This design was run with a modified .lib file in place of the original IHP SG13G2 PDK's. Gate delays, capacitances and power were changed (see the excerpt below), so these are not the results of the original IHP SG13G2. The PDK's .lef, .gds and wire RC files are unchanged.

`config.mk`:
```
export PLATFORM = ihp-sg13g2
export DESIGN_NAME = shift_seq8_flat
export DESIGN_NICKNAME = d
export VERILOG_FILES = /design/src/rtl/shift_seq8_if.sv /design/src/rtl/shift_seq8.sv /design/src/flat_wrapper.sv
export SDC_FILE = /design/constraint.sdc
export NUM_CORES = 1
export LEC_CHECK = 0
export BUFFER_PORTS_ARGS = -buffer_cell sg13g2_buf_2
export CAP_MARGIN = 10
export CELL_PAD_IN_SITES_DETAIL_PLACEMENT = 1
export CELL_PAD_IN_SITES_GLOBAL_PLACEMENT = 1
export CORE_MARGIN = 20
export CORE_UTILIZATION = 41
export DETAILED_ROUTE_END_ITERATION = 10
export LIB_FILES = /design/modified/sg13g2_stdcell_typ_1p20V_25C.lib
export PLACE_DENSITY = 0.79
export SLEW_MARGIN = 10
export SYNTH_ARGS = -nofsm -noshare
export SYNTH_HDL_FRONTEND = slang
export SYNTH_SLANG_ARGS = --single-unit
```
`constraint.sdc`:
```
create_clock -name clk -period 1.6 [get_ports clk]
set_input_delay 0.16 -clock clk [delete_from_list [all_inputs] [get_ports clk]]
set_output_delay 0.16 -clock clk [all_outputs]
set_load 0.01 [all_outputs]
```
`src/rtl/shift_seq8_if.sv`:
```
// Request, shifter-command and response signals between shift_seq8 and its surroundings.
// master is the sequencer side, slave is the requester/shifter/consumer side.
interface shift_seq8_if;
  logic       req_valid;
  logic       req_ready;
  logic [1:0] req_op;
  logic [3:0] req_amt;
  logic [7:0] req_data;

  logic [2:0] sh_op;
  logic [1:0] sh_shamt;
  logic [7:0] sh_d_in;
  logic [7:0] sh_d_out;

  logic       rsp_valid;
  logic       rsp_ready;
  logic [7:0] rsp_data;

  modport master (
    input  req_valid, req_op, req_amt, req_data, sh_d_out, rsp_ready,
    output req_ready, sh_op, sh_shamt, sh_d_in, rsp_valid, rsp_data
  );

  modport slave (
    output req_valid, req_op, req_amt, req_data, sh_d_out, rsp_ready,
    input  req_ready, sh_op, sh_shamt, sh_d_in, rsp_valid, rsp_data
  );
endinterface

```
`src/rtl/shift_seq8.sv`:
```
// Splits a 0..15 shift request into LOAD plus steps of at most 3 for a registered 8-bit shifter.
// Latency 3+ceil(amt/3) cycles from acceptance to rsp_valid; one transaction in flight, rsp held until rsp_ready.
module shift_seq8 (
  input  logic          clk,
  input  logic          reset,
  shift_seq8_if.master  io_bus
);

  typedef enum logic [2:0] {
    S_IDLE  = 3'd0,
    S_LOAD  = 3'd1,
    S_SHIFT = 3'd2,
    S_WAIT  = 3'd3,
    S_RESP  = 3'd4
  } state_t;

  localparam logic [1:0] OP_LSL  = 2'b00;
  localparam logic [1:0] OP_LSR  = 2'b01;
  localparam logic [1:0] OP_ASR  = 2'b10;
  localparam logic [1:0] OP_PASS = 2'b11;

  localparam logic [2:0] SH_NOP  = 3'b000;
  localparam logic [2:0] SH_LOAD = 3'b001;
  localparam logic [2:0] SH_LSL  = 3'b010;
  localparam logic [2:0] SH_LSR  = 3'b011;
  localparam logic [2:0] SH_ASR  = 3'b100;

  state_t     r_state;
  logic [3:0] r_rem;
  logic [1:0] r_op;
  logic [7:0] r_data;
  logic [7:0] r_rsp_data;
  logic       r_req_ready;
  logic       r_rsp_valid;
  logic [2:0] r_sh_op;
  logic [1:0] r_sh_shamt;

  logic [3:0] w_rem_next;

  function automatic logic [1:0] step_of(input logic [3:0] v);
    return (v > 4'd3) ? 2'd3 : v[1:0];
  endfunction

  function automatic logic [2:0] sh_code(input logic [1:0] op);
    logic [2:0] c;
    case (op)
      OP_LSL:  c = SH_LSL;
      OP_LSR:  c = SH_LSR;
      OP_ASR:  c = SH_ASR;
      default: c = SH_NOP;
    endcase
    return c;
  endfunction

  assign w_rem_next = r_rem - {2'b00, r_sh_shamt};

  // Outputs are registered alongside the state so every output is a pure flop.
  always_ff @(posedge clk) begin
    if (reset) begin
      r_state     <= S_IDLE;
      r_rem       <= 4'd0;
      r_op        <= 2'd0;
      r_data      <= 8'h00;
      r_rsp_data  <= 8'h00;
      r_req_ready <= 1'b1;
      r_rsp_valid <= 1'b0;
      r_sh_op     <= SH_NOP;
      r_sh_shamt  <= 2'd0;
    end else begin
      case (r_state)
        S_IDLE: begin
          if (io_bus.req_valid) begin
            r_op        <= io_bus.req_op;
            r_rem       <= io_bus.req_amt;
            r_data      <= io_bus.req_data;
            r_req_ready <= 1'b0;
            r_sh_op     <= SH_LOAD;
            r_state     <= S_LOAD;
          end
        end

        S_LOAD: begin
          if (r_op == OP_PASS || r_rem == 4'd0) begin
            r_sh_op <= SH_NOP;
            r_state <= S_WAIT;
          end else begin
            r_sh_op    <= sh_code(r_op);
            r_sh_shamt <= step_of(r_rem);
            r_state    <= S_SHIFT;
          end
        end

        S_SHIFT: begin
          r_rem <= w_rem_next;
          if (w_rem_next == 4'd0) begin
            r_sh_op    <= SH_NOP;
            r_sh_shamt <= 2'd0;
            r_state    <= S_WAIT;
          end else begin
            r_sh_shamt <= step_of(w_rem_next);
          end
        end

        // The last shift has just landed in the shifter's output register.
        S_WAIT: begin
          r_rsp_data  <= io_bus.sh_d_out;
          r_rsp_valid <= 1'b1;
          r_state     <= S_RESP;
        end

        S_RESP: begin
          if (io_bus.rsp_ready) begin
            r_rsp_valid <= 1'b0;
            r_req_ready <= 1'b1;
            r_state     <= S_IDLE;
          end
        end

        default: begin
          r_state     <= S_IDLE;
          r_req_ready <= 1'b1;
          r_rsp_valid <= 1'b0;
          r_sh_op     <= SH_NOP;
          r_sh_shamt  <= 2'd0;
        end
      endcase
    end
  end

  assign io_bus.req_ready = r_req_ready;
  assign io_bus.sh_op     = r_sh_op;
  assign io_bus.sh_shamt  = r_sh_shamt;
  assign io_bus.sh_d_in   = r_data;
  assign io_bus.rsp_valid = r_rsp_valid;
  assign io_bus.rsp_data  = r_rsp_data;

endmodule

```
`src/flat_wrapper.sv`:
```
// flat-port wrapper written by rule: the top's interface ports become plain ports
module shift_seq8_flat 
  (clk, reset, io_bus_req_valid, io_bus_req_op, io_bus_req_amt, io_bus_req_data, io_bus_sh_d_out, io_bus_rsp_ready, io_bus_req_ready, io_bus_sh_op, io_bus_sh_shamt, io_bus_sh_d_in, io_bus_rsp_valid, io_bus_rsp_data);
  shift_seq8_if io_bus_i ();
  input  logic clk;
  input  logic reset;
  input wire logic [$bits(io_bus_i.req_valid)-1:0] io_bus_req_valid;
  input wire logic [$bits(io_bus_i.req_op)-1:0] io_bus_req_op;
  input wire logic [$bits(io_bus_i.req_amt)-1:0] io_bus_req_amt;
  input wire logic [$bits(io_bus_i.req_data)-1:0] io_bus_req_data;
  input wire logic [$bits(io_bus_i.sh_d_out)-1:0] io_bus_sh_d_out;
  input wire logic [$bits(io_bus_i.rsp_ready)-1:0] io_bus_rsp_ready;
  output wire logic [$bits(io_bus_i.req_ready)-1:0] io_bus_req_ready;
  output wire logic [$bits(io_bus_i.sh_op)-1:0] io_bus_sh_op;
  output wire logic [$bits(io_bus_i.sh_shamt)-1:0] io_bus_sh_shamt;
  output wire logic [$bits(io_bus_i.sh_d_in)-1:0] io_bus_sh_d_in;
  output wire logic [$bits(io_bus_i.rsp_valid)-1:0] io_bus_rsp_valid;
  output wire logic [$bits(io_bus_i.rsp_data)-1:0] io_bus_rsp_data;
  assign io_bus_i.req_valid = io_bus_req_valid;
  assign io_bus_i.req_op = io_bus_req_op;
  assign io_bus_i.req_amt = io_bus_req_amt;
  assign io_bus_i.req_data = io_bus_req_data;
  assign io_bus_i.sh_d_out = io_bus_sh_d_out;
  assign io_bus_i.rsp_ready = io_bus_rsp_ready;
  assign io_bus_req_ready = io_bus_i.req_ready;
  assign io_bus_sh_op = io_bus_i.sh_op;
  assign io_bus_sh_shamt = io_bus_i.sh_shamt;
  assign io_bus_sh_d_in = io_bus_i.sh_d_in;
  assign io_bus_rsp_valid = io_bus_i.rsp_valid;
  assign io_bus_rsp_data = io_bus_i.rsp_data;
  shift_seq8 u_core (.clk(clk), .reset(reset), .io_bus(io_bus_i));
endmodule
```
`ihp-sg13g2_excerpts/config.mk`:
```
# Excerpt of ihp-sg13g2/config.mk
# The design's config.mk overrides what is set with ?=.
export DONT_USE_CELLS += \
sg13g2_lgcp_1 \
sg13g2_sighold \
sg13g2_slgcp_1 \
sg13g2_dfrbp_2
export IO_PLACER_V ?= Metal2
export IO_PLACER_H ?= Metal3
export CORE_MARGIN ?= 17.5
export PLACE_DENSITY ?= 0.65
export MIN_ROUTING_LAYER    ?= Metal2
export MAX_ROUTING_LAYER    ?= Metal5
```
`ihp-sg13g2_excerpts/tech.lef`:
```
# Excerpt of ihp-sg13g2/lef/sg13g2_tech.lef
LAYER Metal1
  TYPE ROUTING ;
  DIRECTION HORIZONTAL ;
  PITCH 0.42 ;
  WIDTH 0.16 ;
END Metal1
LAYER Metal2
  TYPE ROUTING ;
  DIRECTION VERTICAL ;
  PITCH 0.48 ;
  WIDTH 0.20 ;
END Metal2
LAYER Metal3
  TYPE ROUTING ;
  DIRECTION HORIZONTAL ;
  PITCH 0.42 ;
  WIDTH 0.20 ;
END Metal3
LAYER Metal4
  TYPE ROUTING ;
  DIRECTION VERTICAL ;
  PITCH 0.48 ;
  WIDTH 0.20 ;
END Metal4
LAYER Metal5
  TYPE ROUTING ;
  DIRECTION HORIZONTAL ;
  PITCH 0.42 ;
  WIDTH 0.20 ;
END Metal5
# Excerpt of ihp-sg13g2/lef/sg13g2_stdcell.lef
SITE CoreSite
  CLASS CORE ;
  SIZE 0.48 BY 3.78 ;
END CoreSite
```
`ihp-sg13g2_excerpts/setRC.tcl`:
```
# Excerpt of ihp-sg13g2/setRC.tcl
# kohm/um and pF/um, for estimates until the routed wires are extracted.
set_layer_rc -layer Metal2 -resistance 2.53519E-03 -capacitance 1.69121E-04
set_layer_rc -layer Metal3 -resistance 1.54329E-03 -capacitance 1.82832E-04
set_layer_rc -layer Metal4 -resistance 6.31424E-04 -capacitance 1.66454E-04
set_layer_rc -layer Metal5 -resistance 6.84051E-04 -capacitance 8.57431E-05
set_wire_rc -signal -resistance 2.07259E-03 -capacitance 1.73072E-04
set_wire_rc -clock -resistance 2.48603E-03 -capacitance 1.44812E-04
```
`ihp-sg13g2_excerpts/modified/cells.lib`:
```
/* modified .lib (not the original values) */
/* Excerpt of the modified library that the flow read. Cells: for some kinds of gate, the type with
   the most total area after synthesis (run 1). Some cells of the worst setup path after synthesis
   (run 1) are included. Delay tables are given for some arcs of that path, cut to the rows and
   columns near its slews and loads. Where several tables fit an arc's edges, the slowest sets its
   delay; tables that set no delay on this path are left out. Further tables are examples, with
   their first few index points only. Other cells, attributes and tables are omitted. */
/* /design/modified/sg13g2_stdcell_typ_1p20V_25C.lib (modified) */
library (sg13g2_stdcell_typ_1p20V_25C) {
  delay_model : table_lookup;
  capacitive_load_unit (1,pf);
  leakage_power_unit : "1pW";
  time_unit : "1ns";
  voltage_unit : "1V";
  nom_voltage : 1.2;
  power_lut_template (POWER_7x7ds1) {
    variable_1 : input_transition_time;
    variable_2 : total_output_net_capacitance;
  }
  lu_table_template (TIMING_DELAY_7x7ds1) {
    variable_1 : input_net_transition;
    variable_2 : total_output_net_capacitance;
  }
  power_lut_template (passive_POWER_7x1ds1) {
    variable_1 : input_transition_time;
  }
  cell (sg13g2_a21oi_1) {
    area : 9.072;
    cell_leakage_power : 211.782;
    pin (Y) {
      direction : "output";
      function : "!((A1*A2)+B1)";
      max_capacitance : 0.3;
      timing () {
        related_pin : "A1";
        timing_sense : negative_unate;
        timing_type : combinational;
        cell_rise (TIMING_DELAY_7x7ds1) {
          index_1 ("0.0186, 0.0966");
          index_2 ("0.001, 0.0234");
          values ( \
            "0.0464411, 0.176916", \
            "0.0719213, 0.20905" \
          );
        }
      }
      internal_power () {
        related_pin : "B1";
        rise_power (POWER_7x7ds1) {
          index_1 ("0.0186, 0.0966");
          index_2 ("0.001, 0.0234");
          values ( \
            "0.00352765, 0.00423149", \
            "0.00343414, 0.00384002" \
          );
        }
      }
    }
    pin (A1) {
      direction : "input";
      capacitance : 0.00328517;
    }
    pin (A2) {
      direction : "input";
      capacitance : 0.00332394;
    }
    pin (B1) {
      direction : "input";
      capacitance : 0.00313734;
    }
  }
  cell (sg13g2_a221oi_1) {
    area : 14.5152;
    pin (Y) {
      direction : "output";
      function : "!((A1*A2)+(B1*B2)+C1)";
      max_capacitance : 0.3;
      timing () {
        related_pin : "B1";
        timing_sense : negative_unate;
        timing_type : combinational;
        when : "(A1 * !A2 * B2 * !C1)";
        cell_rise (TIMING_DELAY_7x7ds1) {
          index_1 ("0.0966, 0.174");
          index_2 ("0.001, 0.0234, 0.039");
          values ( \
            "0.120884, 0.32269, 0.459461", \
            "0.14017, 0.348398, 0.485512" \
          );
        }
      }
    }
    pin (A1) {
      direction : "input";
      capacitance : 0.00323354;
    }
    pin (A2) {
      direction : "input";
      capacitance : 0.00327269;
    }
    pin (B1) {
      direction : "input";
      capacitance : 0.00318774;
    }
    pin (B2) {
      direction : "input";
      capacitance : 0.00329244;
    }
    pin (C1) {
      direction : "input";
      capacitance : 0.00311293;
    }
  }
  cell (sg13g2_and3_1) {
    area : 12.7008;
    cell_leakage_power : 281.591;
    pin (X) {
      direction : "output";
      function : "(A*B*C)";
      max_capacitance : 0.3;
      timing () {
        related_pin : "A";
        timing_sense : positive_unate;
        timing_type : combinational;
        cell_rise (TIMING_DELAY_7x7ds1) {
          index_1 ("0.0186, 0.0966, 0.174");
          index_2 ("0.001, 0.0234, 0.039");
          values ( \
            "0.0943954, 0.173783, 0.219945", \
            "0.127785, 0.207709, 0.254172", \
            "0.152091, 0.233627, 0.280114" \
          );
        }
      }
    }
    pin (A) {
      direction : "input";
      capacitance : 0.00220608;
    }
    pin (B) {
      direction : "input";
      capacitance : 0.00218754;
    }
    pin (C) {
      direction : "input";
      capacitance : 0.00219456;
    }
  }
  cell (sg13g2_buf_8) {
    area : 23.5872;
    cell_leakage_power : 1011.33;
    pin (X) {
      direction : "output";
      function : "A";
      max_capacitance : 2.4;
      timing () {
        related_pin : "A";
        timing_sense : positive_unate;
        timing_type : combinational;
        cell_rise (TIMING_DELAY_7x7ds1) {
          index_1 ("0.0186, 0.0966, 0.174");
          index_2 ("0.001, 0.1872, 0.312");
          values ( \
            "0.0441376, 0.101682, 0.136337", \
            "0.074006, 0.132479, 0.167016", \
            "0.093438, 0.153462, 0.187925" \
          );
        }
      }
    }
    pin (A) {
      direction : "input";
      capacitance : 0.00762354;
    }
  }
  cell (sg13g2_dfrbpq_1) {
    area : 48.9888;
    cell_leakage_power : 1271.18;
    pin (Q) {
      direction : "output";
      function : "IQ";
      max_capacitance : 0.3;
      timing () {
        related_pin : "CLK";
        timing_sense : non_unate;
        timing_type : rising_edge;
        cell_rise (TIMING_DELAY_7x7ds1) {
          index_1 ("0.0186, 0.0966");
          index_2 ("0.0234, 0.039");
          values ( \
            "0.307963, 0.368172", \
            "0.360986, 0.421356" \
          );
        }
      }
    }
    pin (CLK) {
      direction : "input";
      capacitance : 0.00290816;
      internal_power () {
        rise_power (passive_POWER_7x1ds1) {
          index_1 ("0.0186, 0.0966");
          values ( \
            "0.013698, 0.013219" \
          );
        }
      }
    }
    pin (D) {
      direction : "input";
      capacitance : 0.0014906;
    }
    pin (RESET_B) {
      direction : "input";
      capacitance : 0.00534099;
    }
    ff (IQ,IQN) {
      clear : "RESET_B'";
      clocked_on : "CLK";
      next_state : "D";
    }
  }
  cell (sg13g2_inv_1) {
    area : 5.4432;
    cell_leakage_power : 114.666;
    pin (Y) {
      direction : "output";
      function : "!(A)";
      max_capacitance : 0.3;
      timing () {
        related_pin : "A";
        timing_sense : negative_unate;
        timing_type : combinational;
        cell_rise (TIMING_DELAY_7x7ds1) {
          index_1 ("0.0186, 0.0966");
          index_2 ("0.001, 0.0234");
          values ( \
            "0.0294075, 0.121403", \
            "0.0569618, 0.182152" \
          );
        }
      }
    }
    pin (A) {
      direction : "input";
      capacitance : 0.00306817;
    }
  }
  cell (sg13g2_mux2_1) {
    area : 18.144;
    cell_leakage_power : 367.045;
    pin (X) {
      direction : "output";
      function : "(!S*A0)+(S*A1)";
      max_capacitance : 0.3;
      timing () {
        related_pin : "A0";
        timing_sense : positive_unate;
        timing_type : combinational;
        cell_rise (TIMING_DELAY_7x7ds1) {
          index_1 ("0.0186, 0.0966, 0.174");
          index_2 ("0.001, 0.0234, 0.039");
          values ( \
            "0.0979808, 0.185564, 0.240616", \
            "0.142025, 0.230021, 0.285192", \
            "0.171996, 0.2611, 0.316449" \
          );
        }
      }
    }
    pin (A0) {
      direction : "input";
      capacitance : 0.00322544;
    }
    pin (A1) {
      direction : "input";
      capacitance : 0.00334615;
    }
    pin (S) {
      direction : "input";
      capacitance : 0.00585836;
    }
  }
  cell (sg13g2_nand2_1) {
    area : 7.2576;
    cell_leakage_power : 196.614;
    pin (Y) {
      direction : "output";
      function : "!(A*B)";
      max_capacitance : 0.3;
      internal_power () {
        related_pin : "B";
        rise_power (POWER_7x7ds1) {
          index_1 ("0.0186, 0.0966");
          index_2 ("0.001, 0.0234, 0.039");
          values ( \
            "0.00370203, 0.00398203, 0.00393519", \
            "0.00341251, 0.00372368, 0.00373355" \
          );
        }
      }
    }
    pin (A) {
      direction : "input";
      capacitance : 0.00242418;
    }
    pin (B) {
      direction : "input";
      capacitance : 0.00250162;
    }
  }
  cell (sg13g2_nand4_1) {
    area : 10.8864;
    pin (Y) {
      direction : "output";
      function : "!(A*B*C*D)";
      max_capacitance : 0.3;
      timing () {
        related_pin : "D";
        timing_sense : negative_unate;
        timing_type : combinational;
        cell_fall (TIMING_DELAY_7x7ds1) {
          index_1 ("0.0186, 0.0966, 0.174");
          index_2 ("0.001, 0.0234, 0.039");
          values ( \
            "0.0970589, 0.305241, 0.448624", \
            "0.127289, 0.339282, 0.483087", \
            "0.148005, 0.36672, 0.511154" \
          );
        }
      }
    }
    pin (A) {
      direction : "input";
      capacitance : 0.00241167;
    }
    pin (B) {
      direction : "input";
      capacitance : 0.00252869;
    }
    pin (C) {
      direction : "input";
      capacitance : 0.00254442;
    }
    pin (D) {
      direction : "input";
      capacitance : 0.00251945;
    }
  }
  cell (sg13g2_nor2_1) {
    area : 7.2576;
    cell_leakage_power : 133.507;
    pin (Y) {
      direction : "output";
      function : "!(A+B)";
      max_capacitance : 0.3;
      timing () {
        related_pin : "A";
        timing_sense : negative_unate;
        timing_type : combinational;
        cell_rise (TIMING_DELAY_7x7ds1) {
          index_1 ("0.0186, 0.0966, 0.174");
          index_2 ("0.001, 0.0234");
          values ( \
            "0.049079, 0.202313", \
            "0.0767644, 0.238727", \
            "0.0918076, 0.270499" \
          );
        }
      }
    }
    pin (A) {
      direction : "input";
      capacitance : 0.00291905;
    }
    pin (B) {
      direction : "input";
      capacitance : 0.0028023;
    }
  }
  cell (sg13g2_o21ai_1) {
    area : 9.072;
    cell_leakage_power : 357.125;
    pin (Y) {
      direction : "output";
      function : "!((A1+A2)*B1)";
      max_capacitance : 0.3;
      timing () {
        related_pin : "A1";
        timing_sense : negative_unate;
        timing_type : combinational;
        cell_rise (TIMING_DELAY_7x7ds1) {
          index_1 ("0.0186, 0.0966");
          index_2 ("0.001, 0.0234, 0.039");
          values ( \
            "0.070852, 0.237045, 0.350843", \
            "0.101069, 0.271394, 0.385492" \
          );
        }
      }
    }
    pin (A1) {
      direction : "input";
      capacitance : 0.00370871;
    }
    pin (A2) {
      direction : "input";
      capacitance : 0.00367466;
    }
    pin (B1) {
      direction : "input";
      capacitance : 0.00353059;
    }
  }
  cell (sg13g2_or2_1) {
    area : 9.072;
    cell_leakage_power : 167.747;
    pin (X) {
      direction : "output";
      function : "(A+B)";
      max_capacitance : 0.3;
      timing () {
        related_pin : "A";
        timing_sense : positive_unate;
        timing_type : combinational;
        cell_rise (TIMING_DELAY_7x7ds1) {
          index_1 ("0.0186, 0.0966, 0.174");
          index_2 ("0.001, 0.0234, 0.039");
          values ( \
            "0.0614397, 0.133352, 0.180694", \
            "0.101948, 0.174431, 0.22183", \
            "0.128072, 0.201502, 0.248857" \
          );
        }
      }
    }
    pin (A) {
      direction : "input";
      capacitance : 0.00195031;
    }
    pin (B) {
      direction : "input";
      capacitance : 0.00181472;
    }
  }
  cell (sg13g2_tiehi) {
    area : 7.2576;
    cell_leakage_power : 105.68;
    pin (L_HI) {
      direction : "output";
      function : "1";
    }
  }
  cell (sg13g2_xnor2_1) {
    area : 14.5152;
    cell_leakage_power : 484.97;
    pin (Y) {
      direction : "output";
      function : "!(A^B)";
      max_capacitance : 0.3;
      timing () {
        related_pin : "B";
        timing_sense : positive_unate;
        timing_type : combinational;
        when : "A";
        cell_rise (TIMING_DELAY_7x7ds1) {
          index_1 ("0.174, 0.3294, 0.6408");
          index_2 ("0.001, 0.0234");
          values ( \
            "0.104644, 0.164177", \
            "0.130576, 0.192257", \
            "0.166691, 0.234134" \
          );
        }
      }
    }
    pin (A) {
      direction : "input";
      capacitance : 0.00607153;
    }
    pin (B) {
      direction : "input";
      capacitance : 0.00549537;
    }
  }
}
```
The following results are with the modified .lib, not the original.
# The excerpt's cells in the synthesized netlist (run 1)
# synth_cells_by_type
lib_cell	n	total_area_um2
dfrbpq_1	32	1567.6
a21oi_1	37	335.7
nand2_1	40	290.3
o21ai_1	12	108.9
nor2_1	11	79.8
a221oi_1	4	58.1
buf_8	2	47.2
xnor2_1	2	29.0
mux2_1	1	18.1
or2_1	2	18.1
inv_1	3	16.3
and3_1	1	12.7
nand4_1	1	10.9
tiehi	1	7.3
types not in the excerpt (17)	46	480.7
all cells	195	3080.7

# Worst setup path after synthesis (run 1), arc by arc
# Ideal clock, no wire load.
# synth_launch
path_kind	reg-to-reg
launch_clock_arrival_ns	0.0000
# synth_path_arcs
lib_cell	arc	edges	input_transition_ns	load_cap_pF	cell_delay_ns
dfrbpq_1	CLK -> Q	rise -> rise	0.0000	0.0296	0.3190
xnor2_1	B -> Y	rise -> rise	0.1776	0.0026	0.1096
nand4_1	D -> Y	rise -> fall	0.0679	0.0067	0.1694
a221oi_1	B1 -> Y	fall -> rise	0.1365	0.0083	0.1981
nand3_1	B -> Y	rise -> fall	0.1714	0.0033	0.1312
a21oi_1	A1 -> Y	fall -> rise	0.0830	0.0015	0.0704
# synth_path_end
t_arrival_ns	0.9977
t_required_ns	1.4255
slack_ns	0.4278

The following results are with the modified .lib, not the original.
==> results of run 1 <==
[layout by cell type, fill, tap and decap left out, types with 2 or more instances in the layout]
| cell type | instances |
|---|---|
| buf_2 | 48 |
| nand2b_1 | 11 |
| or2_1 | 2 |
| dfrbpq_1 | 32 |
| tiehi | 32 |
| nand2_1 | 40 |
| a21oi_1 | 37 |
| nand3b_1 | 3 |
| buf_1 | 15 |
| nor2b_1 | 3 |
| o21ai_1 | 12 |
| a22oi_1 | 4 |
| buf_4 | 9 |
| inv_1 | 3 |
| xnor2_1 | 2 |
| a21o_1 | 3 |
| nor2_1 | 11 |
| a221oi_1 | 4 |
| nor2_2 | 4 |
| nor3_1 | 2 |
[area by class of cell]
cell class | instances | area [sq um] | area share [%]
Tie cell | 32 | 232 | 6.02
Timing Repair Buffer | 63 | 544 | 14.1
Sequential cell | 32 | 1570 | 40.7
Multi-Input combinational cell | 147 | 1350 | 35.1
Inverter | 4 | 27.2 | 0.706
Clock buffer | 9 | 131 | 3.39
[tightest hold or removal path: stages]
cell	delay, ps
buf_2	40
nand2_1	30
a21oi_1	50
[worst min-delay path by stage]
stage,start,endpoint,cells after the start
2_1_floorplan,io_bus_req_data[2],u_core.io_bus.sh_d_in[2],2
3_3_place_gp,io_bus_req_data[0],u_core.io_bus.sh_d_in[0],3
3_5_place_dp,io_bus_sh_d_out[4],u_core.io_bus.rsp_data[4],3
4_1_cts,io_bus_sh_d_out[4],u_core.io_bus.rsp_data[4],3
5_1_grt,io_bus_sh_d_out[4],u_core.io_bus.rsp_data[4],3
6_report,io_bus_req_data[7],u_core.io_bus.sh_d_in[7],3
[layer usage]
layer / vias to the layer above / part of all wire [%]
Metal3: 6 / 42
Metal5: - / 0
Metal2: 665 / 58
Metal4: 0 / 0.32
Metal1: 845 / -
[power groups by stage]
| stage | sequential, mW | clock [mW] | combinational [mW] |
|---|---|---|---|
| final | 1.59 | 0.570 | 0.717 |
| after global routing | 1.60 | 0.615 | 0.785 |
| after CTS | 1.59 | 0.584 | 0.721 |
| after detailed placement | 1.61 | 0 | 0.716 |
| after global placement | 1.60 | 0 | 0.713 |
| after floorplan | 1.60 | 0 | 0.526 |
[through the flow]
step / setup WS, ps / power (mW)
final: 172 / 2.88
after global routing: 48.2 / 3.00
after CTS: 164 / 2.90
after detailed placement: 181 / 2.32
after global placement: 224 / 2.31
after floorplan: 428 / 2.12
[flip-flops by register name (all words and copies together) (netlist names)]
name                     cells
u_core.io_bus.sh_shamt       2
u_core.io_bus.rsp_valid      1
u_core.io_bus.sh_d_in        8
u_core.r_state               3
u_core.r_op                  2
u_core.io_bus.sh_op          3
u_core.r_rem                 4
u_core.io_bus.rsp_data       8
u_core.io_bus.req_ready      1
[Yosys cell counts]
master,count,area share (%)
nand2_1,40,9.4
a21oi_1,37,11
dfrbpq_1,32,51
o21ai_1,12,3.5
nand2b_1,11,3.2
nor2_1,11,2.6
buf_1,5,1.2
a221oi_1,4,1.9
a22oi_1,4,1.4
nor2_2,4,1.4
a21o_1,3,1.2
buf_2,3,0.88
inv_1,3,0.53
nand3b_1,3,1.2
nor2b_1,3,0.88
buf_8,2,1.5
nor3_1,2,0.59
or2_1,2,0.59
xnor2_1,2,0.94
and2_1,1,0.29
and3_1,1,0.41
dlygate4sd2_1,1,0.47
inv_4,1,0.35
mux2_1,1,0.59
nand2b_2,1,0.47
nand3_1,1,0.29
nand4_1,1,0.35
nor2b_2,1,0.41
nor3_2,1,0.53
nor4_2,1,0.71
tiehi,1,0.24
[logic make-up (layout without fill, tap and decap cells)]
| group | count (synthesis) | in the layout |
|---|---|---|
| simple gates | 84 | 84 |
| compound gates | 60 | 60 |
| flops | 32 | 32 |
| buf+inv | 15 | 76 |
| xor+xnor | 2 | 2 |
| other cells | 1 | 32 |
| mux | 1 | 1 |
==> run_results.csv, run 1 <==
group,metric,value,unit
route,drtIter0Drc,61,
route,metal2Wirelength,3.83,mm
pwr,p_sw,0.563,mW
finish,design_area,3860,sq um
critical_path,cp_cell_sequence,"nand2b_1 -> nand4_1 -> a221oi_1 -> nand2b_1 -> a21oi_1",
finish,fin_util,53.7,%
place,detailed_place_hpwl,5.30,mm
critical_path,crit_path_start,"u_core.r_rem[0]",
clock_network,cts-hold-fix-buffers,0,
route,vias_per_cell,5.28,
pwr,netSwitchingFraction,19.5,%
critical_path,cp-endpoint,"u_core.io_bus.sh_op[1]",
place,dp.cells,278,
logic_synthesis,yosys-mux-area-fraction,0.589,%
pwr,p_int,2.32,mW
global_routing,grt.total_usage,6.00,%
route,metal3_wirelength,2.75,mm
global_routing,gr-usage-metal2,15.6,%
route,wl,6.61,mm
logic_synthesis,synth_simple_gate_area_share,23.4,%
sta,clock_skew,4.79,ps
sta,timing.hold.ws,173,ps
logic_synthesis,avgSynthCellArea,15.8,sq um
critical_path,cp_num_buf_inv,0,
critical_path,r2r_cells,5,
global_routing,grt_pass1_wl,10.3,mm
clock_network,cts_resized,0,
route,drc,0,
clock_network,cts_buffers,9,
sta,period_share,89.3,%
die,core,7190,sq um
finish,antenna_cells,0,
logic_synthesis,yosys_warnings,1,
critical_path,crit_path_frequent_cell,"nand2b_1",
critical_path,r2r_setup_slack,170,ps
finish,instances_no_fill,287,
logic_synthesis,synth_seq_cells,32,
sta,fin_tns_setup,0,ps
sta,hold_violations,0,
critical_path,crit_family,"simple AND/OR/NAND/NOR gates",
place,placed_area,3720,sq um
global_routing,grt_overflow,0,
critical_path,critPathLaunchType,"register",
critical_path,path_max_fanout,6,
pwr,ir_drop,11500,uV
critical_path,r2r_start,"u_core.r_rem[0]",
place,portBuffers,48,
critical_path,crit_arrival,1420,ps
clock_network,clk_pin_slew,30,ps
clock_network,cts.htree.levels,3,
clock_network,cts_root_buf,"buf_4",
finish,syn_to_final_growth,25.1,%
sta,slew_headroom,89.5,%
logic_synthesis,synth_comb_area_leader,"simple AND/OR/NAND/NOR gates",
sta,drv_fanout,0,
global_routing,grt_pass1_vias,1637,
critical_path,cp_slowest_stage_delay,350,ps
finish,n_fill_cell,532,
logic_synthesis,syn-cell-area,3080,sq um
sta,fmax,700,MHz
route,metal4_length,21,um
sta,rsz0062_at_grt,"false",
place,place_congestion,0.522,
logic_synthesis,synth_seq_area_share,50.9,%
flow_run,drv_cap,0,
die,rows,22,
status,status,"finished clean",
logic_synthesis,syn_inst,195,
critical_path,r2r_end,"u_core.io_bus.sh_op[1]",
sta,worstMarginPinSlew,264,ps
route,num_vias,1516,
die,tap_cells,0,
clock_network,ctsLongestPathBuffers,2,
sta,slew_viol_final,0,
die,fp.dieArea,16000,sq um
global_routing,grt_start_max_net_pins,9,
die,start_util,42.9,%
clock_network,cts_setup_buffers,0,
pwr,clock_power_share,19.8,%
route,drtAntennaViolNets,0,
pwr,power_density,747,nW/um^2
critical_path,end_kind,"register",
route,firstDrtPassIters,4,
die,ios,49,
die,die_w,127,um
pwr,power_leakage,362,nW
global_routing,antenna_found_initial,0,
finish,fin_nets,315,
route,wire_per_inst,23.0,um
die,fp.dieH,127,um
finish,drive_gt1_share,23.0,%
sta,fin_crit,1430,ps
clock_network,clock-sinks,32,
logic_synthesis,synth-compound-area-share,19.0,%
critical_path,crit_slowest_cell,"dfrbpq_1",
logic_synthesis,synth_cell_types,31,
logic_synthesis,yosys.area_share.xor_xnor,0.942,%
clock_network,clkLatencyLatePin,160,ps
critical_path,cp.depth,5,
global_routing,grt.metal3_usage,9.19,%
critical_path,critPathKind,"reg2reg",
global_routing,metal4_usage,0,%
sta,setup_violations,0,
pwr,seqPwrFrac,55.3,%
global_routing,grt-busiest-layer,"Metal2",
critical_path,worstPathRequired,1590,ps
hold_path,hold_class,"in2reg",
clock_network,cts_tree,"built",
pwr,combPwrFrac,24.9,%
No activity file was read; power rests on OpenSTA's default activity.
==> inputs of run 2 (changes only) <==
--- a/config.mk
+++ b/config.mk
@@ -9,9 +9,9 @@
 export CAP_MARGIN = 10
 export CELL_PAD_IN_SITES_DETAIL_PLACEMENT = 1
 export CELL_PAD_IN_SITES_GLOBAL_PLACEMENT = 1
-export CORE_MARGIN = 20
 export CORE_UTILIZATION = 41
 export DETAILED_ROUTE_END_ITERATION = 10
+export GPL_TIMING_DRIVEN = 0
 export LIB_FILES = /design/modified/sg13g2_stdcell_typ_1p20V_25C.lib
 export PLACE_DENSITY = 0.79
 export SLEW_MARGIN = 10
The following results are with the modified .lib, not the original.
==> run 2 against run 1 <==
Against the previous run:
- register-to-register slack worse by 60 ps
- final cell count is 2.8% higher
- via count is 3.8% higher
- clock power hardly changed
- wire length is 5.7% higher
- count of clock-buffer cells in the layout stayed put
- clock skew is 0.82 ps lower
- critical path type unchanged
- highest routed layer unchanged
==> run_results.csv, run 2 (same netlist as run 1, synthesis figures left out) <==
group,metric,value,unit
critical_path,crit_arrival,1490,ps
sta,slew_viol_final,0,
sta,hold_violations,0,
sta,worstMarginPinSlew,289,ps
status,status,"finished clean",
clock_network,ctsLongestPathBuffers,2,
critical_path,critPathLaunchType,"register",
die,core,7190,sq um
sta,drv_fanout,0,
pwr,power_density,744,nW/um^2
finish,fin_nets,323,
route,drtIter0Drc,49,
global_routing,grt.total_usage,6.73,%
sta,clock_skew,3.97,ps
sta,fin_tns_setup,0,ps
die,fp.dieH,122,um
place,detailed_place_hpwl,5.58,mm
route,vias_per_cell,5.34,
clock_network,clock-sinks,32,
finish,syn_to_final_growth,28.6,%
critical_path,r2r_start,"u_core.r_state[1]",
die,die_w,122,um
clock_network,cts_tree,"built",
critical_path,r2r_end,"u_core.io_bus.sh_shamt[1]",
critical_path,end_kind,"register",
clock_network,cts-hold-fix-buffers,0,
clock_network,cts_root_buf,"buf_4",
die,rows,22,
sta,fin_crit,1490,ps
critical_path,path_max_fanout,8,
route,drtAntennaViolNets,0,
pwr,power_leakage,353,nW
critical_path,r2r_setup_slack,110,ps
route,metal3_wirelength,2.97,mm
route,wl,6.98,mm
sta,period_share,93.1,%
critical_path,crit_path_start,"u_core.r_state[1]",
finish,design_area,3960,sq um
critical_path,cp-endpoint,"u_core.io_bus.sh_shamt[1]",
route,metal4_length,72,um
critical_path,critPathKind,"reg2reg",
sta,setup_violations,0,
finish,drive_gt1_share,24.4,%
sta,setup_ws,111,ps
route,drc,0,
place,portBuffers,48,
clock_network,cts.htree.levels,3,
die,fp.dieArea,14800,sq um
clock_network,clk_pin_slew,30,ps
global_routing,grt_overflow,0,
global_routing,antenna_found_initial,0,
route,wire_per_inst,23.7,um
place,placed_area,3820,sq um
clock_network,clkLatencyLatePin,170,ps
die,tap_cells,0,
global_routing,grt_pass1_vias,1727,
clock_network,cts_buffers,9,
finish,final_cell_mix,"51 x buf_2, 40 x nand2_1, 37 x a21oi_1",
sta,fmax,671,MHz
sta,slew_headroom,88.5,%
finish,n_fill_cell,526,
die,start_util,42.9,%
place,post-place-ws,120,ps
finish,final_common_cell,"buf_2",
global_routing,grt_start_max_net_pins,9,
finish,antenna_cells,0,
critical_path,worstPathRequired,1600,ps
global_routing,grt_pass1_wl,10.7,mm
sta,timing.hold.ws,168,ps
flow_run,drv_cap,0,
place,place_congestion,0.508,
route,firstDrtPassIters,4,
sta,rsz0062_at_grt,"false",
critical_path,r2r_cells,9,
route,num_vias,1574,
route,metal2Wirelength,3.94,mm
hold_path,hold_class,"in2reg",
die,ios,49,
pwr,ir_drop,5940,uV
[run 2: changes by cell type in the layout (fill, tap and decap cells not counted)]
cell	previous run	this run
buf_1	15	17
buf_2	48	51
buf_8	0	2
dlygate4sd2_1	0	1
nor2_1	11	10
nor2_2	4	5
[run 2: repair_timing]
item	4_1_cts	5_1_grt
gates resized for setup	0	1
endpoints found under the hold margin	0	0
setup buffers	0	1
endpoints found under the setup margin	0	2
[run 2: critical path: stages, from the launching register on]
cell and delay [ps]:
dfrbpq_1 260, buf_8 60, buf_1 150, nor2b_1 200, nand2b_1 90, buf_2 70, buf_1 110, o21ai_1 160
a221oi_1 120, a21oi_1 90
[run 2: routing by layer]
layer	vias up	share of wire, %	global-route usage, %
Metal3	10	43	10.2
Metal5	-	0	0
Metal2	703	56	17.5
Metal1	861	-	-
Metal4	0	1.0	0
[run 2: per-stage QoR]
step                      instances  power (mW)  util, %
after floorplan                 226        2.12        -
after global placement          274        2.33     52.1
after detailed placement        285        2.38     53.2
after CTS                       294        2.95     55.0
after global routing            295        3.07     55.2
final                           295        2.95     55.2
[run 2: worst min path at each step]
stage,startpoint,end,cells past startpoint
floorplan,io_bus_req_data[2],u_core.io_bus.sh_d_in[2],2
global placement,io_bus_sh_d_out[0],u_core.io_bus.rsp_data[0],3
detailed placement,io_bus_req_op[0],u_core.r_op[0],3
CTS,io_bus_req_op[0],u_core.r_op[0],3
global route,io_bus_req_op[1],u_core.r_op[1],3
finish,io_bus_req_op[0],u_core.r_op[0],3
[run 2: area by class of cell]
type / count / area [sq um] / share of cell area (%)
buffer: 11 / 125 / 3.16
clock buffer: 9 / 131 / 3.30
inverter: 4 / 27.2 / 0.687
multi-input combinational: 147 / 1360 / 34.2
sequential: 32 / 1570 / 39.6
tie: 32 / 232 / 5.86
timing repair buffer: 60 / 523 / 13.2
[run 2: power breakdown]
| group | internal, mW | total [mW] | switching (mW) |
|---|---|---|---|
| logic | 0.463 | 0.790 | 0.327 |
| clock network | 0.385 | 0.572 | 0.187 |
| registers | 1.52 | 1.58 | 0.0604 |
| total | 2.37 | 2.95 | 0.575 |
==> inputs of run 3 (changes only) <==
--- a/config.mk
+++ b/config.mk
@@ -11,7 +11,6 @@
 export CELL_PAD_IN_SITES_GLOBAL_PLACEMENT = 1
 export CORE_UTILIZATION = 41
 export DETAILED_ROUTE_END_ITERATION = 10
-export GPL_TIMING_DRIVEN = 0
 export LIB_FILES = /design/modified/sg13g2_stdcell_typ_1p20V_25C.lib
 export PLACE_DENSITY = 0.79
 export SLEW_MARGIN = 10
==> constraint.sdc (replaced) <==
create_clock -name clk -period 1.6 [get_ports clk]
set_input_delay 0.16 -clock clk [delete_from_list [all_inputs] [get_ports clk]]
set_output_delay 0.16 -clock clk [all_outputs]
set_load 0.02 [all_outputs]
The following results are with the modified .lib, not the original.
==> run 3 against run 2 <==
Against the previous run:
- core utilization shrank 1.4 points
- hold slack lost 17 ps
- sequential share of layout area grew 1.0 points
- clock power shrank 0.7%
- register-to-register slack gained 90 ps
- first-iteration DRC count grew 41%
- critical path depth shrank 3
- final cell count shrank 2.4%
- non-clock buffer count shrank 7
- combinational power shrank 5.7%
- critical endpoint is now u_core.io_bus.sh_shamt[0]
==> run_results.csv, run 3 (same netlist as run 1, synthesis figures left out) <==
group,metric,value,unit
sta,slew_viol_final,0,
sta,drv_fanout,0,
route,firstDrtPassIters,4,
die,fp.dieArea,14800,sq um
clock_network,cts_setup_buffers,0,
critical_path,crit_arrival,1390,ps
finish,fin_util,53.8,%
finish,drive_gt1_share,22.9,%
die,fp.dieH,122,um
sta,setup_violations,0,
pwr,power_leakage,363,nW
route,vias_per_cell,5.30,
critical_path,crit_path_start,"u_core.r_state[0]",
clock_network,cts-hold-fix-buffers,0,
sta,period_share,87.3,%
pwr,p_int,2.32,mW
place,placed_area,3730,sq um
die,tap_cells,0,
pwr,seqPwrFrac,54.7,%
clock_network,cts.htree.levels,3,
die,rows,22,
finish,design_area,3860,sq um
route,drc,0,
finish,antenna_cells,0,
global_routing,grt_pass1_wl,10.3,mm
die,start_util,42.9,%
place,place_congestion,0.507,
sta,rsz0062_at_grt,"false",
critical_path,critPathKind,"reg2reg",
finish,multiInputGateArea,1350,sq um
global_routing,grt_start_max_net_pins,9,
pwr,power_density,751,nW/um^2
clock_network,clk_pin_slew,30,ps
clock_network,clkLatencyLatePin,160,ps
sta,worstMarginPinSlew,262,ps
finish,syn_to_final_growth,25.4,%
die,core,7190,sq um
critical_path,critPathLaunchType,"register",
clock_network,cts_buffers,9,
sta,fin_tns_setup,0,ps
critical_path,cp_slowest_stage_delay,310,ps
flow_run,drv_cap,0,
die,die_w,122,um
finish,regArea,1570,sq um
status,status,"finished clean",
critical_path,path_max_fanout,8,
critical_path,cp_cell_sequence,"buf_1 -> nor2b_1 -> nand2b_1 -> o21ai_1 -> a221oi_1 -> a21oi_1",
clock_network,ctsLongestPathBuffers,2,
global_routing,grt.total_usage,6.40,%
route,drtAntennaViolNets,0,
finish,final_cell_mix,"48 x buf_2, 40 x nand2_1, 37 x a21oi_1",
pwr,p_sw,0.580,mW
sta,slew_headroom,89.6,%
route,wl,6.49,mm
global_routing,grt_pass1_vias,1678,
sta,fmax,716,MHz
pwr,ir_drop,6470,uV
sta,hold_violations,0,
critical_path,r2r_start,"u_core.r_state[0]",
global_routing,grt_overflow,0,
sta,clock_skew,3.99,ps
pwr,clock_power_share,19.6,%
clock_network,cts_tree,"built",
clock_network,clock-sinks,32,
pwr,p_total,2.90,mW
clock_network,cts_resized,0,
sta,timing.hold.ws,151,ps
critical_path,worstPathRequired,1590,ps
route,wire_per_inst,22.5,um
finish,fin_nets,316,
sta,fin_crit,1400,ps
place,portBuffers,48,
clock_network,cts_root_buf,"buf_4",
route,num_vias,1527,
finish,final_common_cell,"buf_2",
critical_path,crit_slowest_cell,"dfrbpq_1",
place,detailed_place_hpwl,5.06,mm
critical_path,end_kind,"register",
hold_path,hold_class,"in2reg",
pwr,combPwrFrac,25.7,%
global_routing,antenna_found_initial,0,
route,drtIter0Drc,69,
pwr,netSwitchingFraction,20.0,%
die,ios,49,
finish,n_fill_cell,533,
hold_path,hp-start,"reset",
[run 3: changes by cell type in the layout (fill, tap and decap cells not counted), sizes merged]
cell,before,now
dlygate4sd2,1,0
buf,79,73
[run 3: worst paths after layout]
kind,to,slack (ps),depth (start not counted)
worst min-delay path,u_core.io_bus.rsp_data[2],150,2
worst max-delay path,u_core.io_bus.sh_shamt[0],200,6
worst min register to register,u_core.io_bus.sh_d_in[7],390,2
worst max register to register,u_core.io_bus.sh_shamt[0],200,6
[run 3: power groups by stage]
stage	registers, mW	logic [mW]	clock network (mW)
after global placement	1.60	0.738	0
after CTS	1.59	0.747	0.583
after detailed placement	1.60	0.743	0
final	1.59	0.745	0.568
after global routing	1.60	0.814	0.613
after floorplan	1.62	0.526	0
[run 3: area by class of cell]
cell class              instances  share of cell area (%)
repair buffers                 64                    14.3
flip-flops and latches         32                    40.6
inverters                       4                   0.705
tie cells                      32                    6.01
clock buffers                   9                    3.38
multi-input cells             147                    35.0
[run 3: through the flow]
step	setup slack, ps	std cells
finish	203	288
detailed placement	242	279
global placement	255	279
CTS	215	288
global route	74.7	288
floorplan	376	226
[run 3: layer usage]
layer / track usage [%] / vias up / wire [um]
Metal5: 0 / - / 0
Metal3: 10.1 / 4 / 2750
Metal1: - / 847 / -
Metal2: 16.1 / 676 / 3710
Metal4: 0 / 0 / 24
[run 3: worst max-delay path, delay by kind of cell, from the launching register on]
family	cells	cell delay, ps
compound gates	3	420
buf+inv	1	140
flops	1	310
simple gates	2	360
